### src/rtl/uart_mem_loader_pkg.sv
// Shared definitions for the UART memory loader: FSM state encoding and
// default frame/timeout constants.
package uart_mem_loader_pkg;

  typedef enum logic [2:0] {
    ST_IDLE    = 3'd0,
    ST_LEN_HI  = 3'd1,
    ST_LEN_LO  = 3'd2,
    ST_PAYLOAD = 3'd3,
    ST_CHECK   = 3'd4
  } state_t;

  localparam logic [7:0] DEF_SYNC_BYTE   = 8'hA5;
  localparam int         DEF_TIMEOUT_CYC = 104160;

endpackage

### src/rtl/uart_mem_loader_pulse_sync.sv
// Two-flop synchronizer followed by a rising-edge detector; one pulse per
// rising edge of async_in regardless of how long it stays high.
module pulse_sync (
  input  logic clock,
  input  logic reset,
  input  logic async_in,
  output logic pulse_out
);

  logic r_meta;
  logic r_sync;
  logic r_prev;

  always_ff @(posedge clock or posedge reset) begin
    if (reset) begin
      r_meta <= 1'b0;
      r_sync <= 1'b0;
      r_prev <= 1'b0;
    end else begin
      r_meta <= async_in;
      r_sync <= r_meta;
      r_prev <= r_sync;
    end
  end

  assign pulse_out = r_sync & ~r_prev;

endmodule

### src/rtl/uart_mem_loader.sv
// Parses SYNC/LEN/payload/CHK frames from the UART receiver and writes the
// payload, packed little-endian into words, to memory from address 0.
module uart_mem_loader
  import uart_mem_loader_pkg::*;
#(
  parameter int         ADDR_W      = 8,
  parameter int         WORD_BYTES  = 2,
  parameter logic [7:0] SYNC_BYTE   = DEF_SYNC_BYTE,
  parameter int         TIMEOUT_CYC = DEF_TIMEOUT_CYC
) (
  input  logic                    clock,
  input  logic                    reset,
  input  logic [7:0]              rx_data,
  input  logic                    rx_ready,
  output logic                    mem_we,
  output logic [ADDR_W-1:0]       mem_addr,
  output logic [8*WORD_BYTES-1:0] mem_wdata,
  output logic                    busy,
  output logic                    load_done,
  output logic                    load_err
);

  localparam int DATA_W = 8 * WORD_BYTES;
  localparam int LANE_W = (WORD_BYTES > 1) ? $clog2(WORD_BYTES) : 1;
  localparam int TMO_W  = $clog2(TIMEOUT_CYC + 1);
  localparam logic [LANE_W-1:0] LAST_LANE  = LANE_W'(WORD_BYTES - 1);
  localparam logic [ADDR_W:0]   ADDR_LIMIT = {1'b1, {ADDR_W{1'b0}}};
  localparam logic [TMO_W-1:0]  TMO_LIMIT  = TMO_W'(TIMEOUT_CYC);

  state_t              r_state;
  state_t              w_next;
  logic [7:0]          r_len_hi;
  logic [15:0]         r_rem;
  logic [LANE_W-1:0]   r_lane;
  logic [DATA_W-1:0]   r_word;
  logic [ADDR_W:0]     r_addr;
  logic [7:0]          r_csum;
  logic [TMO_W-1:0]    r_tmo;
  logic                r_we;
  logic [ADDR_W-1:0]   r_mem_addr;
  logic [DATA_W-1:0]   r_mem_wdata;
  logic                r_done;
  logic                r_err;

  logic                w_acc;
  logic [15:0]         w_len;
  logic [15:0]         w_rem_dec;
  logic [DATA_W-1:0]   w_word_next;
  logic                w_word_done;
  logic                w_busy;
  logic                w_sync_acc;
  logic                w_pay_acc;
  logic                w_wr_need;
  logic                w_ovf;
  logic                w_tmo;
  logic                w_set_err;
  logic                w_set_done;

  pulse_sync u_pulse_sync (
    .clock     (clock),
    .reset     (reset),
    .async_in  (rx_ready),
    .pulse_out (w_acc)
  );

  assign w_len       = {r_len_hi, rx_data};
  assign w_rem_dec   = r_rem - 16'd1;
  assign w_word_done = (r_lane == LAST_LANE) || (w_rem_dec == 16'd0);
  // Lane 0 starts a fresh word so a short final word has zero upper lanes.
  assign w_word_next = ((r_lane == '0) ? '0 : r_word) |
                       (DATA_W'(rx_data) << (8 * int'(r_lane)));

  always_ff @(posedge clock or posedge reset) begin
    if (reset) r_state <= ST_IDLE;
    else       r_state <= w_next;
  end

  always_comb begin
    w_next = r_state;
    case (r_state)
      ST_IDLE:    if (w_acc && rx_data == SYNC_BYTE) w_next = ST_LEN_HI;
      ST_LEN_HI:  if (w_acc) w_next = ST_LEN_LO;
      ST_LEN_LO:  if (w_acc) w_next = (w_len == 16'd0) ? ST_CHECK : ST_PAYLOAD;
      ST_PAYLOAD: if (w_acc) begin
                    if (w_ovf)                    w_next = ST_IDLE;
                    else if (w_rem_dec == 16'd0)  w_next = ST_CHECK;
                  end
      ST_CHECK:   if (w_acc) w_next = ST_IDLE;
      default:    w_next = ST_IDLE;
    endcase
    if (w_tmo) w_next = ST_IDLE;
  end

  always_comb begin
    w_busy     = (r_state != ST_IDLE);
    w_sync_acc = (r_state == ST_IDLE) && w_acc && (rx_data == SYNC_BYTE);
    w_pay_acc  = (r_state == ST_PAYLOAD) && w_acc;
    w_wr_need  = w_pay_acc && w_word_done;
    w_ovf      = w_wr_need && (r_addr == ADDR_LIMIT);
    // An accept landing on the timeout cycle still wins.
    w_tmo      = w_busy && !w_acc && (r_tmo == TMO_LIMIT);
    w_set_done = (r_state == ST_CHECK) && w_acc && (rx_data == r_csum);
    w_set_err  = w_ovf || w_tmo ||
                 ((r_state == ST_CHECK) && w_acc && (rx_data != r_csum));
  end

  always_ff @(posedge clock or posedge reset) begin
    if (reset) begin
      r_len_hi    <= '0;
      r_rem       <= '0;
      r_lane      <= '0;
      r_word      <= '0;
      r_addr      <= '0;
      r_csum      <= '0;
      r_tmo       <= '0;
      r_we        <= 1'b0;
      r_mem_addr  <= '0;
      r_mem_wdata <= '0;
      r_done      <= 1'b0;
      r_err       <= 1'b0;
    end else begin
      r_we   <= 1'b0;
      r_done <= w_set_done;
      if (w_sync_acc)     r_err <= 1'b0;
      else if (w_set_err) r_err <= 1'b1;

      if (!w_busy || w_acc)       r_tmo <= '0;
      else if (r_tmo != TMO_LIMIT) r_tmo <= r_tmo + TMO_W'(1);

      if (w_sync_acc) begin
        r_csum <= '0;
        r_addr <= '0;
        r_lane <= '0;
      end
      if (r_state == ST_LEN_HI && w_acc) r_len_hi <= rx_data;
      if (r_state == ST_LEN_LO && w_acc) r_rem    <= w_len;

      if (w_pay_acc) begin
        r_csum <= r_csum + rx_data;
        r_rem  <= w_rem_dec;
        r_word <= w_word_next;
        r_lane <= w_word_done ? '0 : r_lane + LANE_W'(1);
        if (w_wr_need && !w_ovf) begin
          r_we        <= 1'b1;
          r_mem_addr  <= r_addr[ADDR_W-1:0];
          r_mem_wdata <= w_word_next;
          r_addr      <= r_addr + (ADDR_W+1)'(1);
        end
      end
    end
  end

  assign mem_we    = r_we;
  assign mem_addr  = r_mem_addr;
  assign mem_wdata = r_mem_wdata;
  assign busy      = w_busy;
  assign load_done = r_done;
  assign load_err  = r_err;

endmodule

### config.mk
export PLATFORM = asap7
export DESIGN_NAME = uart_mem_loader
export DESIGN_NICKNAME = d
export VERILOG_FILES = /design/src/rtl/uart_mem_loader_pkg.sv /design/src/rtl/uart_mem_loader_pulse_sync.sv /design/src/rtl/uart_mem_loader.sv
export SDC_FILE = /design/constraint.sdc
export NUM_CORES = 1
export LEC_CHECK = 0
export ABC_AREA = 1
export BUFFER_PORTS_ARGS = -buffer_cell BUFx2_ASAP7_75t_R
export CAP_MARGIN = 20
export CORE_UTILIZATION = 48
export CORNER = TC
export CTS_CLUSTER_DIAMETER = 20
export CTS_CLUSTER_SIZE = 40
export DETAILED_ROUTE_END_ITERATION = 8
export GPL_TIMING_DRIVEN = 0
export PLACE_DENSITY = 0.64
export SLEW_MARGIN = 40
export SYNTH_ARGS = -nofsm -noshare
export SYNTH_HDL_FRONTEND = slang
export SYNTH_HIERARCHICAL = 1
export SYNTH_MINIMUM_KEEP_SIZE = 0
export SYNTH_SLANG_ARGS = --single-unit
### constraint.sdc
# times in ps, capacitances in fF
create_clock -name clock -period 577 [get_ports clock]
set_input_delay 86.55 -clock clock [delete_from_list [all_inputs] [get_ports clock]]
set_output_delay 86.55 -clock clock [all_outputs]
set_load 2 [all_outputs]
Word level (Yosys, flattened, before mapping)

Cells that the tools add are included.

Flip-flop bits (word level): 108
Output and inout port bits: 28
Bits of input ports: 11
Word-level logic and storage cells: 99

Reductions and logical operators: 31
Shift-type cells: 1
Add/sub/neg operators: 5
Eq/ne operators: 16
Bitwise logic cells: 3
Mux-type cells: 27

Operator list:

| kind                                                 | count |
|---|---|
| 2-to-1 mux 16 bit                                    | 3 |
| 2-to-1 mux 17 bit                                    | 2 |
| zero test 16 bit                                     | 2 |
| 2-to-1 mux 3 bit                                     | 9 |
| 2-to-1 mux 9 bit                                     | 3 |
| adder 17 x 1 -> 17 bit (second input constant)       | 1 |
| equality test 17 bit (second input constant)         | 1 |
| inequality test 17 bit (second input constant)       | 1 |
| 2-to-1 mux 8 bit                                     | 2 |
| OR 16 bit                                            | 1 |
| left shift 8 x 4 -> 16 bit                           | 1 |
| subtractor 16 x 1 -> 16 bit (second input constant)  | 1 |
| inequality test 3 bit (second input constant)        | 5 |
| one-hot mux 3 bit (5 select lines)                   | 1 |
| logical AND 1 bit                                    | 14 |
| adder 9 x 1 -> 9 bit (second input constant)         | 1 |
| equality test 9 bit (second input constant)          | 1 |
| adder 8 bit                                          | 1 |
| equality test 8 bit                                  | 1 |
| equality test 8 bit (second input constant)          | 1 |
| inequality test 8 bit                                | 1 |
| nonzero test 2 bit                                   | 4 |
| 2-to-1 mux 1 bit                                     | 7 |
| equality test 3 x 2 -> 1 bit (second input constant) | 2 |
| other kinds (12)                                     | 17 |

Depth between registers and ports, before layout

Gate-level depths: netlist (run 1).

Depth in word-level cells: 9
Gate-level depth with buffers: 14
Mapped depth without buffers: 14

Modules after synthesis

The synthesis (run 1) kept the hierarchy.

Modules (own cells, without submodules):

| module          | instances | sequential area each (um^2) | area an instance (um^2) | cells an instance |
|---|---|---|---|---|
| uart_mem_loader | 1         | 39.803                      | 87.874                  | 635 |
| pulse_sync      | 1         | 1.137                       | 1.531                   | 9 |

Worst setup path after synthesis (run 1)

Ideal clock, no wire load.

Path type: input -> register
From: input rx_data[0]
To: register r_csum[6]
Cell stages on the path: 11
Setup time: 27.6 ps
Setup slack: 177.7 ps
Data required time: 549.4 ps
Data arrival time: 371.7 ps
Buffers on the path: 0
Cells stage by stage: INVx1 > OR2x2 > FAx1 > INVx1 > FAx1 > FAx1 > FAx1 > INVx1 > FAx1 > FAx1 > OAI22x1

Cells in the longest elaborated chain, start to end: 3
Elaborated cells on any way between the ends: 5
Those cells by class: 1 x add/sub; 1 x eq/ne; 1 x mux; 2 x reduce/logical

Ends and longest elaborated chain:

| item                                                | line                   | source |
|---|---|---|
| start, declared                                     | uart_mem_loader.sv:13  | `input logic [7:0] rx_data,` |
| branches (longest 3 deep; another with adder 8 bit) | --                     |  |
| end signal, assigned                                | uart_mem_loader.sv:139 | `r_csum <= r_csum + rx_data;` |
| end, declared                                       | uart_mem_loader.sv:37  | `logic [7:0] r_csum;` |

Parallel ways; which one is timed is not known.
A chain may end at the register's enable or synchronous reset.

Final worst setup path (run 1)

From: register r_rem[1]
To: register r_mem_addr[1] (netlist: mem_addr[1])

Cells in the longest elaborated chain, start to end: 8

Ends and longest elaborated chain:

| item                                     | line                   | source |
|---|---|---|
| start, declared                          | uart_mem_loader.sv:33  | `logic [15:0] r_rem;` |
| start signal, assigned                   | uart_mem_loader.sv:136 | `if (r_state == ST_LEN_LO && w_acc) r_rem <= w_len;` |
| start signal, assigned                   | uart_mem_loader.sv:140 | `r_rem <= w_rem_dec;` |
| subtractor 16 x 1 -> 16 bit (*)          | uart_mem_loader.sv:67  | `assign w_rem_dec = r_rem - 16'd1;` |
| zero test 16 bit (*)                     | uart_mem_loader.sv:68  | `assign w_word_done = (r_lane == LAST_LANE) \|\| (w_rem_dec == 16'd0);` |
| logical OR 1 bit (*)                     | uart_mem_loader.sv:68  |  |
| logical AND 1 bit (*)                    | uart_mem_loader.sv:98  | `w_wr_need = w_pay_acc && w_word_done;` |
| logical AND 1 bit                        | uart_mem_loader.sv:99  | `w_ovf = w_wr_need && (r_addr == ADDR_LIMIT);` |
| zero test 1 bit                          | uart_mem_loader.sv:143 | `if (w_wr_need && !w_ovf) begin` |
| logical AND 1 bit (*)                    | uart_mem_loader.sv:143 |  |
| AND reduction 2 bit (no source line) (*) | --                     |  |
| end signal, assigned                     | uart_mem_loader.sv:145 | `r_mem_addr <= r_addr[ADDR_W-1:0];` |
| end, declared                            | uart_mem_loader.sv:40  | `logic [ADDR_W-1:0] r_mem_addr;` |

Mark *: on every way between the ends. The rest lies on a longest branch, timed or not.

==> run summary, run 1 <==
Pins Over Slew Limit - 0
routability-driven placement congestion ratio - 0.575
crit-path max FO - 10
ratio of cells with drive above 1 in the final layout - 19.7%
mean area per synthesized cell - 0.139 um2
Buf+Inv Stages, Crit Path - 1
type of origin of the critical path - flip-flop
sequential share of the synthesized area - 45.8%
detail-routed via count per cell - 6.67
status - finished clean
most common library cell in the layout ignoring fill and taps - INVx1_ASAP7_75t_R
Worst Path Arrival - 474 ps
biggest area contributors in the synthesized netlist - DFFASRHQNx1_ASAP7_75t_R (46%), NOR2x1_ASAP7_75t_R (8.9%), AO21x1_ASAP7_75t_R (6.3%)
ordered list of cells on the worst path - NAND2x2 > NOR2x2 > NAND3x2 > NOR2x2 > NAND2x2 > XOR2x1 > NAND3x1 > AOI21x1 > NAND2x2 > BUFx6f > NOR2x1 > AO21x2
Adder-Cell Fraction of Synth Area - 1.37%
Core Region - 184 um2
final worst-path cycle share - 73.0%
simple-gate portion of the synthesized area - 24.2%
H-tree depth - 3
synthesized instance count - 644
antenna cell count - 0
global-route M4 utilization - 1.38%
areal power density over the cells - 8790 nW/um2
fraction of M2 tracks used by global routing - 21.9%
portion of synthesized cell area occupied by the leading cell type - 45.8%
Post-Syn Area - 89.4 um2
Reg-to-Reg Start - r_rem[1]$_DFFE_PP0P_
final WL - 1740 um
end of the worst register-to-register path - mem_addr[1]$_DFFE_PP0P_
1st-pass router iterations - 4
io pins - 39
Setup Crit Path Kind - flip-flop to flip-flop
via count - 6047
CP max-delay cell - DFFASRHQNx1_ASAP7_75t_R
CTS tree - done
dominant cell type by count on the critical path - NAND2x2_ASAP7_75t_R
die area - 245 um2
Starting Density - 48.7%
number of logic stages on the critical path including buffering - 12
cts hold-fix bufs - 0
wire length of the first global-routing pass - 2850 um
final-report hold violation count - 0
buffer type at the clock tree root - BUFx4_ASAP7_75t_R
average detailed-routed wire length per instance - 1.92 um
Total Routing Usage GR - 8.94%
launch point of the worst path - r_rem[1]$_DFFE_PP0P_
Die W - 15.6 um
class of the worst hold path - input port to flip-flop
XOR/XNOR share of the synthesized area - 3.07%
clock input transition at the sequential cells of the worst setup and hold paths - 29 ps
delay contributed by the slowest stage of the critical path - 84 ps
drt first-iter violations - 128
Peak Freq - 2380 MHz
vias in the first global route - 5678
unrepaired setup endpoints after global routing - false
worst supply voltage drop on vdd - 0.00205 V
number of register bits inferred by synthesis - 108
global-route congestion overflow total - 0
compound-cell area share of the yosys netlist - 17.8%
global-route track usage on M3 - 17.9%
global route hottest layer - M2
Max Clock Skew - 5.50 ps
sink count of the clock tree - 108
row count - 50
net total in the final layout - 819
main combinational cell family by area after synthesis - simple AND/OR/NAND/NOR gates
Slew HR - 70.3%
CP required - 630 ps
setup bufs post-CTS - 0
max capacitance violation total - 0
slack of the worst reg-to-reg path - 156 ps
post-DP HPWL - 1320 um
cell count of the worst reg-to-reg path - 12
height of the chip - 15.6 um
cell accounting for the most synthesized area - DFFASRHQNx1_ASAP7_75t_R
maximum number of pins on one net before global-route repair - 36
Syn. warnings - 33
cts repair resizes - 0
Lkg Pwr - 67.7 nW
commonest non-fill, non-tap cells in the layout - INVx1_ASAP7_75t_R (110), DFFASRHQNx1_ASAP7_75t_R (108), TIEHIx1_ASAP7_75t_R (108), NOR2x1_ASAP7_75t_R (91), AO21x1_ASAP7_75t_R (64)
layout-stage area growth over the synthesis result - 14.9%
clock buffers created by TritonCTS - 9
drt drc - 0
count of unique library cells instantiated by Yosys - 42
aggregate negative setup slack - 0 ps
number of fill cells - 975
Final Power - 0.902 mW
dominant delay contributor by cell family on the critical path - simple AND/OR/NAND/NOR gates
shortest period the worst path allows - 421 ps
CP endpoint kind - flip-flop
clock latency on the worst-skew pair - 69 ps
total setup violations reported at the end of the flow - 0
number of nets with antenna violations after detailed routing - 0
Critical path destination - mem_addr[1]$_DFFE_PP0P_
CTS Buffer Depth - 2
Port Buffers - 38
Worst-Margin Slew - 95.0 ps
-- report_power, final --
group          switching (mW)  leakage, nW  internal [mW]
registers              0.0770         17.4          0.290
clock network          0.0751         2.15         0.0481
logic                   0.229         48.2          0.184
-- layer usage --
metal	vias up	wire length [um]
M1	2258	-
M2	3417	681
M3	340	868
M4	32	151
M5	0	36
M6	0	0
M7	-	0
-- Yosys cell counts (all sizes together) --
| library cell | n |
|---|---|
| NOR2 | 99 |
| AND5 | 5 |
| AOI22 | 4 |
| AOI21 | 24 |
| AO221 | 2 |
| INV | 116 |
| AO22 | 4 |
| BUF | 20 |
| AND2 | 15 |
| OR2 | 2 |
| OR5 | 1 |
| OA21 | 18 |
| OA211 | 4 |
| OR4 | 2 |
| AND3 | 31 |
| AOI221 | 4 |
| AO32 | 5 |
| OA22 | 1 |
| OAI22 | 5 |
| AO21 | 66 |
| TIEHI | 2 |
| XOR2 | 15 |
| AND4 | 5 |
| NOR3 | 1 |
| XNOR2 | 2 |
| NAND2 | 52 |
| DFFASRHQN | 108 |
| OR3 | 10 |
| NAND3 | 4 |
| AOI211 | 1 |
| OAI21 | 10 |
| FA | 6 |
-- final cells by class --
cell class                      count  area (um2)  area share (%)
Multi-Input combinational cell    398        41.5            40.4
Clock buffer                       12        1.40            1.36
Buffer                             20        1.71            1.66
Timing Repair Buffer               41        3.73            3.63
Inverter                          116        5.19            5.05
Tie cell                          108        4.72            4.60
Clock inverter                      4       0.554           0.540
Sequential cell                   108        40.9            39.9
Tap cell                          100        2.92            2.84
-- cell families after synthesis --
family	count (synthesis)
xor gates and xnor gates	17
buffers and inverters	136
adders and majority gates	6
other	2
and+or+nand+nor	227
DFF	108
AOI/OAI and AO/OA	148
-- how the worst min path moves through the flow --
stage	from	to	slack (ps)	depth (start not counted)
2_1_floorplan	u_pulse_sync/r_meta$_DFF_PP0_	u_pulse_sync/r_sync$_DFF_PP0_	47	1
3_3_place_gp	u_pulse_sync/r_meta$_DFF_PP0_	u_pulse_sync/r_sync$_DFF_PP0_	47	1
3_5_place_dp	u_pulse_sync/r_meta$_DFF_PP0_	u_pulse_sync/r_sync$_DFF_PP0_	47	1
4_1_cts	rx_ready	u_pulse_sync/r_meta$_DFF_PP0_	12	1
5_1_grt	rx_ready	u_pulse_sync/r_meta$_DFF_PP0_	9	1
6_report	rx_ready	u_pulse_sync/r_meta$_DFF_PP0_	14	1
-- sequential cells by signal (all words and copies together) (netlist names), 3 cells and up --
name / flops
mem_addr: 8
mem_wdata: 16
r_addr: 9
r_csum: 8
r_len_hi: 8
r_rem: 16
r_state: 3
r_tmo: 17
r_word: 16
-- through the flow --
step / util (%) / setup WS (ps) / std cells / hold WS, ps / cell area (um2)
after floorplan: - / 178 / 750 / 46.6 / 94.0
after global placement: 54.3 / 105 / 888 / 47.0 / 99.7
after detailed placement: 54.8 / 123 / 891 / 47.4 / 101
after CTS: 55.9 / 153 / 907 / 12.1 / 103
after global routing: 55.9 / 135 / 907 / 8.62 / 103
final: 55.9 / 156 / 907 / 14.4 / 103
(Power assumes the default switching activity.)
==> run 2: changes to the inputs <==
--- a/config.mk
+++ b/config.mk
@@ -14,7 +14,7 @@
 export CTS_CLUSTER_SIZE = 40
 export DETAILED_ROUTE_END_ITERATION = 8
 export GPL_TIMING_DRIVEN = 0
-export PLACE_DENSITY = 0.64
+export PLACE_DENSITY = 0.67
 export SLEW_MARGIN = 40
 export SYNTH_ARGS = -nofsm -noshare
 export SYNTH_HDL_FRONTEND = slang
==> constraint.sdc (replaced) <==
# times in ps, capacitances in fF
create_clock -name clock -period 346 [get_ports clock]
set_input_delay 51.9 -clock clock [delete_from_list [all_inputs] [get_ports clock]]
set_output_delay 51.9 -clock clock [all_outputs]
set_load 2 [all_outputs]
==> run 2 against run 1 <==
The flow now finishes with violations (setup timing). Critical path type unchanged. Via count grew 4.4%. First-iteration DRC count shrank 7.8%. Worst setup slack lost 200 ps. Clock skew shrank 0.27 ps. Critical endpoint is now r_addr[6]$_DFF_PP0_. Largest power group unchanged.
==> run summary, run 2 (synthesis results as in run 1) <==
status - complete, but fails checks
violations in the final reports - setup timing
routability-driven placement congestion ratio - 0.556 (-3.4%)
class of the worst hold path - input port to flip-flop
delay contributed by the slowest stage of the critical path - 72 ps (-12 ps)
buffer type at the clock tree root - BUFx4_ASAP7_75t_R
Core Region - 184 um2 (unchanged)
average detailed-routed wire length per instance - 1.87 um (-2.6%)
area of all placed cells without fillers - 107 um2 (+4.3%)
height of the chip - 15.6 um (unchanged)
Total Routing Usage GR - 9.12% (+0.18 points)
Slew HR - 78.3% (+8.0 points)
io pins - 39 (unchanged)
layout-stage area growth over the synthesis result - 19.8%
Cell Area, Placed - 101 um2 (about the same)
CP max-delay cell - DFFASRHQNx1_ASAP7_75t_R
sink count of the clock tree - 108 (unchanged)
number of flip-flops in the largest register - 17 (unchanged)
Pins Over Slew Limit - 0 (unchanged)
ratio of cells with drive above 1 in the final layout - 24.5% (+4.8 points)
H-tree depth - 3 (unchanged)
type of origin of the critical path - flip-flop
Post-Place Cells - 891 (unchanged)
Die W - 15.6 um (unchanged)
final WL - 1780 um (+2.2%)
vias in the first global route - 5750 (+1.3%)
final-report hold violation count - 0 (unchanged)
crit-path max FO - 6 (-4)
end-of-flow core utilization - 58.3% (+2.4 points)
areal power density over the cells - 14800 nW/um2 (+68%)
total setup violations reported at the end of the flow - 40 (+40)
clock buffers created by TritonCTS - 9 (unchanged)
CP endpoint kind - flip-flop
Max Clock Skew - 5.23 ps (-0.273 ps)
Worst-Margin Slew - 69.3 ps (-25.7 ps)
Finished Layout Cells - 952 (+5.0%)
number of fill cells - 942 (-3.4%)
1st-pass router iterations - 4 (unchanged)
Port Buffers - 38 (unchanged)
CTS Buffer Depth - 2 (unchanged)
clock latency on the worst-skew pair - 68 ps (about the same)
Worst Hold Path Cells - 2 (+1)
net total in the final layout - 864 (+5.5%)
die area - 245 um2 (unchanged)
slack of the worst reg-to-reg path - -42 ps (-198 ps)
row count - 50 (unchanged)
unrepaired setup endpoints after global routing - true
CP required - 396 ps (-234 ps)
via count - 6312 (+4.4%)
ordered list of cells on the worst path - BUFx3 > NAND2x2 > NOR2x2 > XOR2x2 > NOR2x1 > NAND2x1 > NOR2x1 > NAND3x1 > OAI21x1 > NAND2x2 > NOR2x2 > BUFx6f > AND3x4 > NOR2x2
max capacitance violation total - 0 (unchanged)
CTS tree - done
antenna cell count - 0 (unchanged)
Worst Path Arrival - 439 ps (-35 ps)
Lkg Pwr - 75.9 nW (+12%)
Biggest register - r_tmo
drt first-iter violations - 118 (-7.8%)
detailed-routing wirelength on M2 - 678 um (-0.44%)
maximum number of pins on one net before global-route repair - 37 (+2.8%)
shortest period the worst path allows - 388 ps (-32.5 ps)
worst supply voltage drop on vdd - 0.00379 V (+85%)
cell count of the worst reg-to-reg path - 14 (+2)
dominant cell type by count on the critical path - NOR2x2_ASAP7_75t_R
wire length of the first global-routing pass - 2890 um (+1.4%)
number of nets with antenna violations after detailed routing - 0 (unchanged)
most common library cell in the layout ignoring fill and taps - INVx1_ASAP7_75t_R
detail-routed via count per cell - 6.63 (-0.55%)
global-route congestion overflow total - 0 (unchanged)
post-DP HPWL - 1300 um (-1.3%)
clock input transition at the sequential cells of the worst setup and hold paths - 31 ps (about the same)
Starting Density - 48.7% (unchanged)
Peak Freq - 2570 MHz (+8.4%)
length of routed M3 wiring - 916 um (+5.5%)
top routing layer in use - M5
Setup Crit Path Kind - flip-flop to flip-flop
Final Power - 1.58 mW (+76%)
aggregate negative setup slack - -1297 ps (-1297 ps)
final worst-path cycle share - 112% (+39 points)
Routed M4 length - 152 um (+0.66%)
worst setup margin - -42.4 ps (-198 ps)
commonest non-fill, non-tap cells in the layout - INVx1_ASAP7_75t_R (110), DFFASRHQNx1_ASAP7_75t_R (108), TIEHIx1_ASAP7_75t_R (108), NOR2x1_ASAP7_75t_R (91), AO21x1_ASAP7_75t_R (64)
drt drc - 0 (unchanged)
## run 2: layout make-up
type | count | area, um2 | share of cell area, %
Tie cell | 108 | 4.72 | 4.41
Clock buffer | 12 | 1.50 | 1.40
Clock inverter | 4 | 0.350 | 0.327
Sequential cell | 108 | 40.9 | 38.2
Tap cell | 100 | 2.92 | 2.72
Timing Repair Buffer | 87 | 8.05 | 7.52
Buffer | 19 | 1.62 | 1.51
Multi-Input combinational cell | 398 | 41.8 | 39.0
Inverter | 116 | 5.19 | 4.85
## run 2: report_power, final
group,internal (mW),switching [mW],total [mW]
logic,0.362,0.415,0.778
clock network,0.0869,0.124,0.211
registers,0.483,0.113,0.596
## run 2: path summary, 6_finish.rpt
kind | to | startpoint
min in group asynchronous | u_pulse_sync/r_sync$_DFF_PP0_ | reset
min | r_len_hi[0]$_DFFE_PP0P_ | rx_data[0]
max in group asynchronous | r_word[15]$_DFFE_PP0P_ | reset
max | r_addr[6]$_DFF_PP0_ | r_rem[3]$_DFFE_PP0P_
min reg2reg | u_pulse_sync/r_sync$_DFF_PP0_ | u_pulse_sync/r_meta$_DFF_PP0_
max reg2reg | r_addr[6]$_DFF_PP0_ | r_rem[3]$_DFFE_PP0P_
## run 2: repair_timing
item | 4_1_cts | 5_1_grt
pin swaps | 19 | 7
endpoints found under the setup margin | 44 | 46
resized for setup | 7 | 4
hold endpoints to repair | 12 | 0
gates cloned | 2 | 0
hold buffers | 4 | 0
setup buffers | 32 | 8
## run 2: routing by layer
metal / GRT usage [%] / vias up
M2: 21.7 / 3603
M5: 1.86 / 0
M1: - / 2349
M4: 1.93 / 27
M6: 0 / 0
M7: 0 / -
M3: 18.9 / 333
## run 2: stage by stage
stage	setup slack, ps	hold slack, ps
CTS	-39.7	11.2
global route	-53.7	8.42
global placement	-89.3	46.7
floorplan	-27.7	37.4
finish	-42.4	13.2
detailed placement	-78.0	47.2
## run 2: worst max-delay path: cells and delay by family, from the launching register on
family,cells,cell delay (ps)
compound gates,1,20
xor+xnor,1,39
buf+inv,2,55
flops,1,72
simple gates,10,180
==> run 3: changes to the inputs <==
--- a/config.mk
+++ b/config.mk
@@ -8,13 +8,15 @@
 export ABC_AREA = 1
 export BUFFER_PORTS_ARGS = -buffer_cell BUFx2_ASAP7_75t_R
 export CAP_MARGIN = 20
-export CORE_UTILIZATION = 48
+export CELL_PAD_IN_SITES_DETAIL_PLACEMENT = 0
+export CELL_PAD_IN_SITES_GLOBAL_PLACEMENT = 2
+export CORE_UTILIZATION = 38
 export CORNER = TC
 export CTS_CLUSTER_DIAMETER = 20
 export CTS_CLUSTER_SIZE = 40
 export DETAILED_ROUTE_END_ITERATION = 8
 export GPL_TIMING_DRIVEN = 0
-export PLACE_DENSITY = 0.67
+export PLACE_DENSITY = 0.75
 export SLEW_MARGIN = 40
 export SYNTH_ARGS = -nofsm -noshare
 export SYNTH_HDL_FRONTEND = slang
==> run 3 against run 2 <==
The flow still finishes with violations (setup timing). Sequential share of layout area shrank 0.30 points. Clock skew up 1.2 ps. Design area grew 0.79%. Die area up 23%. Cell count increased by 1.2%. Sequential cell count did not move. Critical endpoint unchanged. Largest power group unchanged.
==> run summary, run 3 (synthesis results as in run 1) <==
status - complete, but fails checks
violations in the final reports - setup timing
die area - 301 um2 (+23%)
cell internal power dissipation - 0.900 mW (-3.5%)
Lkg Pwr - 75.9 nW (about the same)
end of the worst register-to-register path - r_addr[6]$_DFF_PP0_
clock latency on the worst-skew pair - 70 ps (+2 ps)
Worst-Margin Slew - 68.8 ps (-0.520 ps)
power share of the clock group - 12.8% (-0.5 points)
Peak Freq - 2540 MHz (-1.4%)
antenna cell count - 0 (unchanged)
CTS Buffer Depth - 2 (unchanged)
Pins Over Slew Limit - 0 (unchanged)
end point of the worst hold path - u_pulse_sync/r_meta$_DFF_PP0_
maximum number of pins on one net before global-route repair - 33 (-11%)
number of flip-flops in the largest register - 17 (unchanged)
sink count of the clock tree - 108 (unchanged)
routability-driven placement congestion ratio - 0.558 (+0.45%)
clock buffers created by TritonCTS - 9 (unchanged)
Port Buffers - 38 (unchanged)
CP max-delay cell - DFFASRHQNx1_ASAP7_75t_R
dominant cell type by count on the critical path - NOR2x2_ASAP7_75t_R
final-report hold violation count - 0 (unchanged)
areal power density over the cells - 14500 nW/um2 (-2.1%)
crit-path max FO - 10 (+4)
Biggest register - r_tmo
Fin Hold WS - 11.0 ps (-2.23 ps)
ordered list of cells on the worst path - BUFx3 > NAND2x2 > NOR2x2 > XOR2x2 > NOR2x1 > NAND2x1 > NOR2x1 > NAND3x1 > OAI21x1 > NAND2x2 > NOR2x2 > BUFx6f > AND3x4 > NOR2x2
total setup violations reported at the end of the flow - 40 (unchanged)
delay contributed by the slowest stage of the critical path - 77 ps (+4 ps)
most common library cell in the layout ignoring fill and taps - INVx1_ASAP7_75t_R
Die W - 17.3 um (+11%)
1st-pass router iterations - 4 (unchanged)
detailed-routing wirelength on M2 - 794 um (+17%)
cell count of the worst reg-to-reg path - 14 (unchanged)
via count - 6245 (-1.1%)
shortest period the worst path allows - 394 ps (+5.47 ps)
max capacitance violation total - 0 (unchanged)
dominant delay contributor by cell family on the critical path - simple AND/OR/NAND/NOR gates
ratio of cells with drive above 1 in the final layout - 24.9% (+0.38 points)
net total in the final layout - 863 (-0.12%)
Core Region - 231 um2 (+26%)
clock input transition at the sequential cells of the worst setup and hold paths - 34 ps (+3 ps)
proportion of total power due to net switching - 42.5% (+1.3 points)
post-DP HPWL - 1390 um (+6.5%)
type of origin of the critical path - flip-flop
wire length of the first global-routing pass - 3040 um (+4.9%)
worst supply voltage drop on vdd - 0.00383 V (+1.0%)
Worst Path Arrival - 447 ps (+9 ps)
launch point of the worst path - r_rem[3]$_DFFE_PP0P_
class of the worst hold path - input port to flip-flop
unrepaired setup endpoints after global routing - true
drt first-iter violations - 112 (-5.1%)
detail-routed via count per cell - 6.48 (-2.2%)
end-of-flow core utilization - 46.7% (-12 points)
Buf+Inv Stages, Crit Path - 2 (unchanged)
slack of the worst reg-to-reg path - -48 ps (-5 ps)
H-tree depth - 3 (unchanged)
CP required - 400 ps (+3 ps)
row count - 56 (+12%)
average detailed-routed wire length per instance - 1.96 um (+5.3%)
worst setup margin - -47.9 ps (-5.47 ps)
Total Routing Usage GR - 7.84% (-1.3 points)
commonest non-fill, non-tap cells in the layout - INVx1_ASAP7_75t_R (110), DFFASRHQNx1_ASAP7_75t_R (108), TIEHIx1_ASAP7_75t_R (108), NOR2x1_ASAP7_75t_R (87), AO21x1_ASAP7_75t_R (64)
P_sw - 0.664 mW (+1.9%)
final worst-path cycle share - 114% (+1.6 points)
layout-stage area growth over the synthesis result - 20.7%
Slew HR - 78.5% (+0.16 points)
Max Clock Skew - 6.39 ps (+1.16 ps)
proportion of power drawn by combinational gates - 49.1% (about the same)
number of fill cells - 1231 (+31%)
height of the chip - 17.3 um (+11%)
pre-CTS WS - -78.6 ps (-0.569 ps)
Worst Hold Path Cells - 3 (+1)
CP endpoint kind - flip-flop
Routed M4 length - 133 um (-13%)
global-route congestion overflow total - 0 (unchanged)
length of routed M3 wiring - 936 um (+2.2%)
Setup Crit Path Kind - flip-flop to flip-flop
part of the power in registers - 38.1% (+0.5 points)
drt drc - 0 (unchanged)
CTS tree - done
buffer type at the clock tree root - BUFx4_ASAP7_75t_R
Final Power - 1.56 mW (-1.3%)
startpoint of the tightest hold check path - rx_ready
number of nets with antenna violations after detailed routing - 0 (unchanged)
Reg-to-Reg Start - r_rem[3]$_DFFE_PP0P_
aggregate negative setup slack - -1589 ps (-292 ps)
io pins - 39 (unchanged)
final WL - 1890 um (+6.5%)
Starting Density - 38.7% (-10 points)
vias in the first global route - 5772 (+0.38%)
run 3: cell types whose count changed in the layout (fill, tap and decap cells not counted), moves of 2 or more:
cell / delta
BUFx10_ASAP7_75t_R: -2
CKINVDCx5p33_ASAP7_75t_R: +3
BUFx12f_ASAP7_75t_R: +2
NOR2x2_ASAP7_75t_R: +4
NOR2x1_ASAP7_75t_R: -4
run 3: area by class of cell:
cell class / count / area, um2 / share of cell area (%)
Clock inverter: 7 / 1.31 / 1.22
Inverter: 116 / 5.19 / 4.81
Clock buffer: 9 / 0.919 / 0.851
Buffer: 19 / 1.63 / 1.51
Tap cell: 112 / 3.27 / 3.03
Multi-Input combinational cell: 398 / 41.9 / 38.8
Tie cell: 108 / 4.72 / 4.38
Sequential cell: 108 / 40.9 / 37.9
Timing Repair Buffer: 86 / 8.02 / 7.43
run 3: per-stage QoR:
| step | cells | instance area [um2] |
|---|---|---|
| 2_1_floorplan | 750 | 94.1 |
| 3_3_place_gp | 900 | 100 |
| 3_5_place_dp | 904 | 101 |
| 4_1_cts | 954 | 107 |
| 5_1_grt | 963 | 108 |
| 6_report | 963 | 108 |
run 3: per-layer routing:
metal	global-route usage (%)	share of wire, %	vias up
M7	0	0	-
M6	0	0	0
M5	1.49	1.4	0
M4	1.56	7.0	31
M3	15.5	49	277
M2	19.8	42	3592
M1	-	-	2345
run 3: worst min-delay path, stage by stage:
cell and delay, ps:
BUFx2_ASAP7_75t_R 15, BUFx2_ASAP7_75t_R 17, BUFx2_ASAP7_75t_R 17
run 3: repair_timing:
item / in CTS / in global routing
resized for setup: 4 / 14
pin swaps: 16 / 16
setup buffers: 29 / 9
hold buffers: 4 / 0
endpoints found under the hold margin: 11 / 0
gates cloned: 1 / 1
setup endpoints to repair: 44 / 46
run 3: power groups by stage:
stage	Clock, mW	Sequential (mW)	Combinational (mW)
6_report	0.200	0.596	0.768
5_1_grt	0.215	0.606	0.810
4_1_cts	0.205	0.596	0.759
3_5_place_dp	0	0.622	0.690
3_3_place_gp	0	0.621	0.684
2_1_floorplan	0	0.607	0.581
run 3: worst max path at each step:
stage | end | slack, ps | cells past startpoint
5_1_grt | r_addr[6]$_DFF_PP0_ | -63 | 13
6_report | r_addr[6]$_DFF_PP0_ | -48 | 14
2_1_floorplan | r_addr[7]$_DFF_PP0_ | -28 | 13
3_5_place_dp | r_csum[7]$_DFFE_PP0P_ | -79 | 13
3_3_place_gp | mem_wdata[15]$_DFFE_PP0P_ | -103 | 2
4_1_cts | r_addr[6]$_DFF_PP0_ | -51 | 14
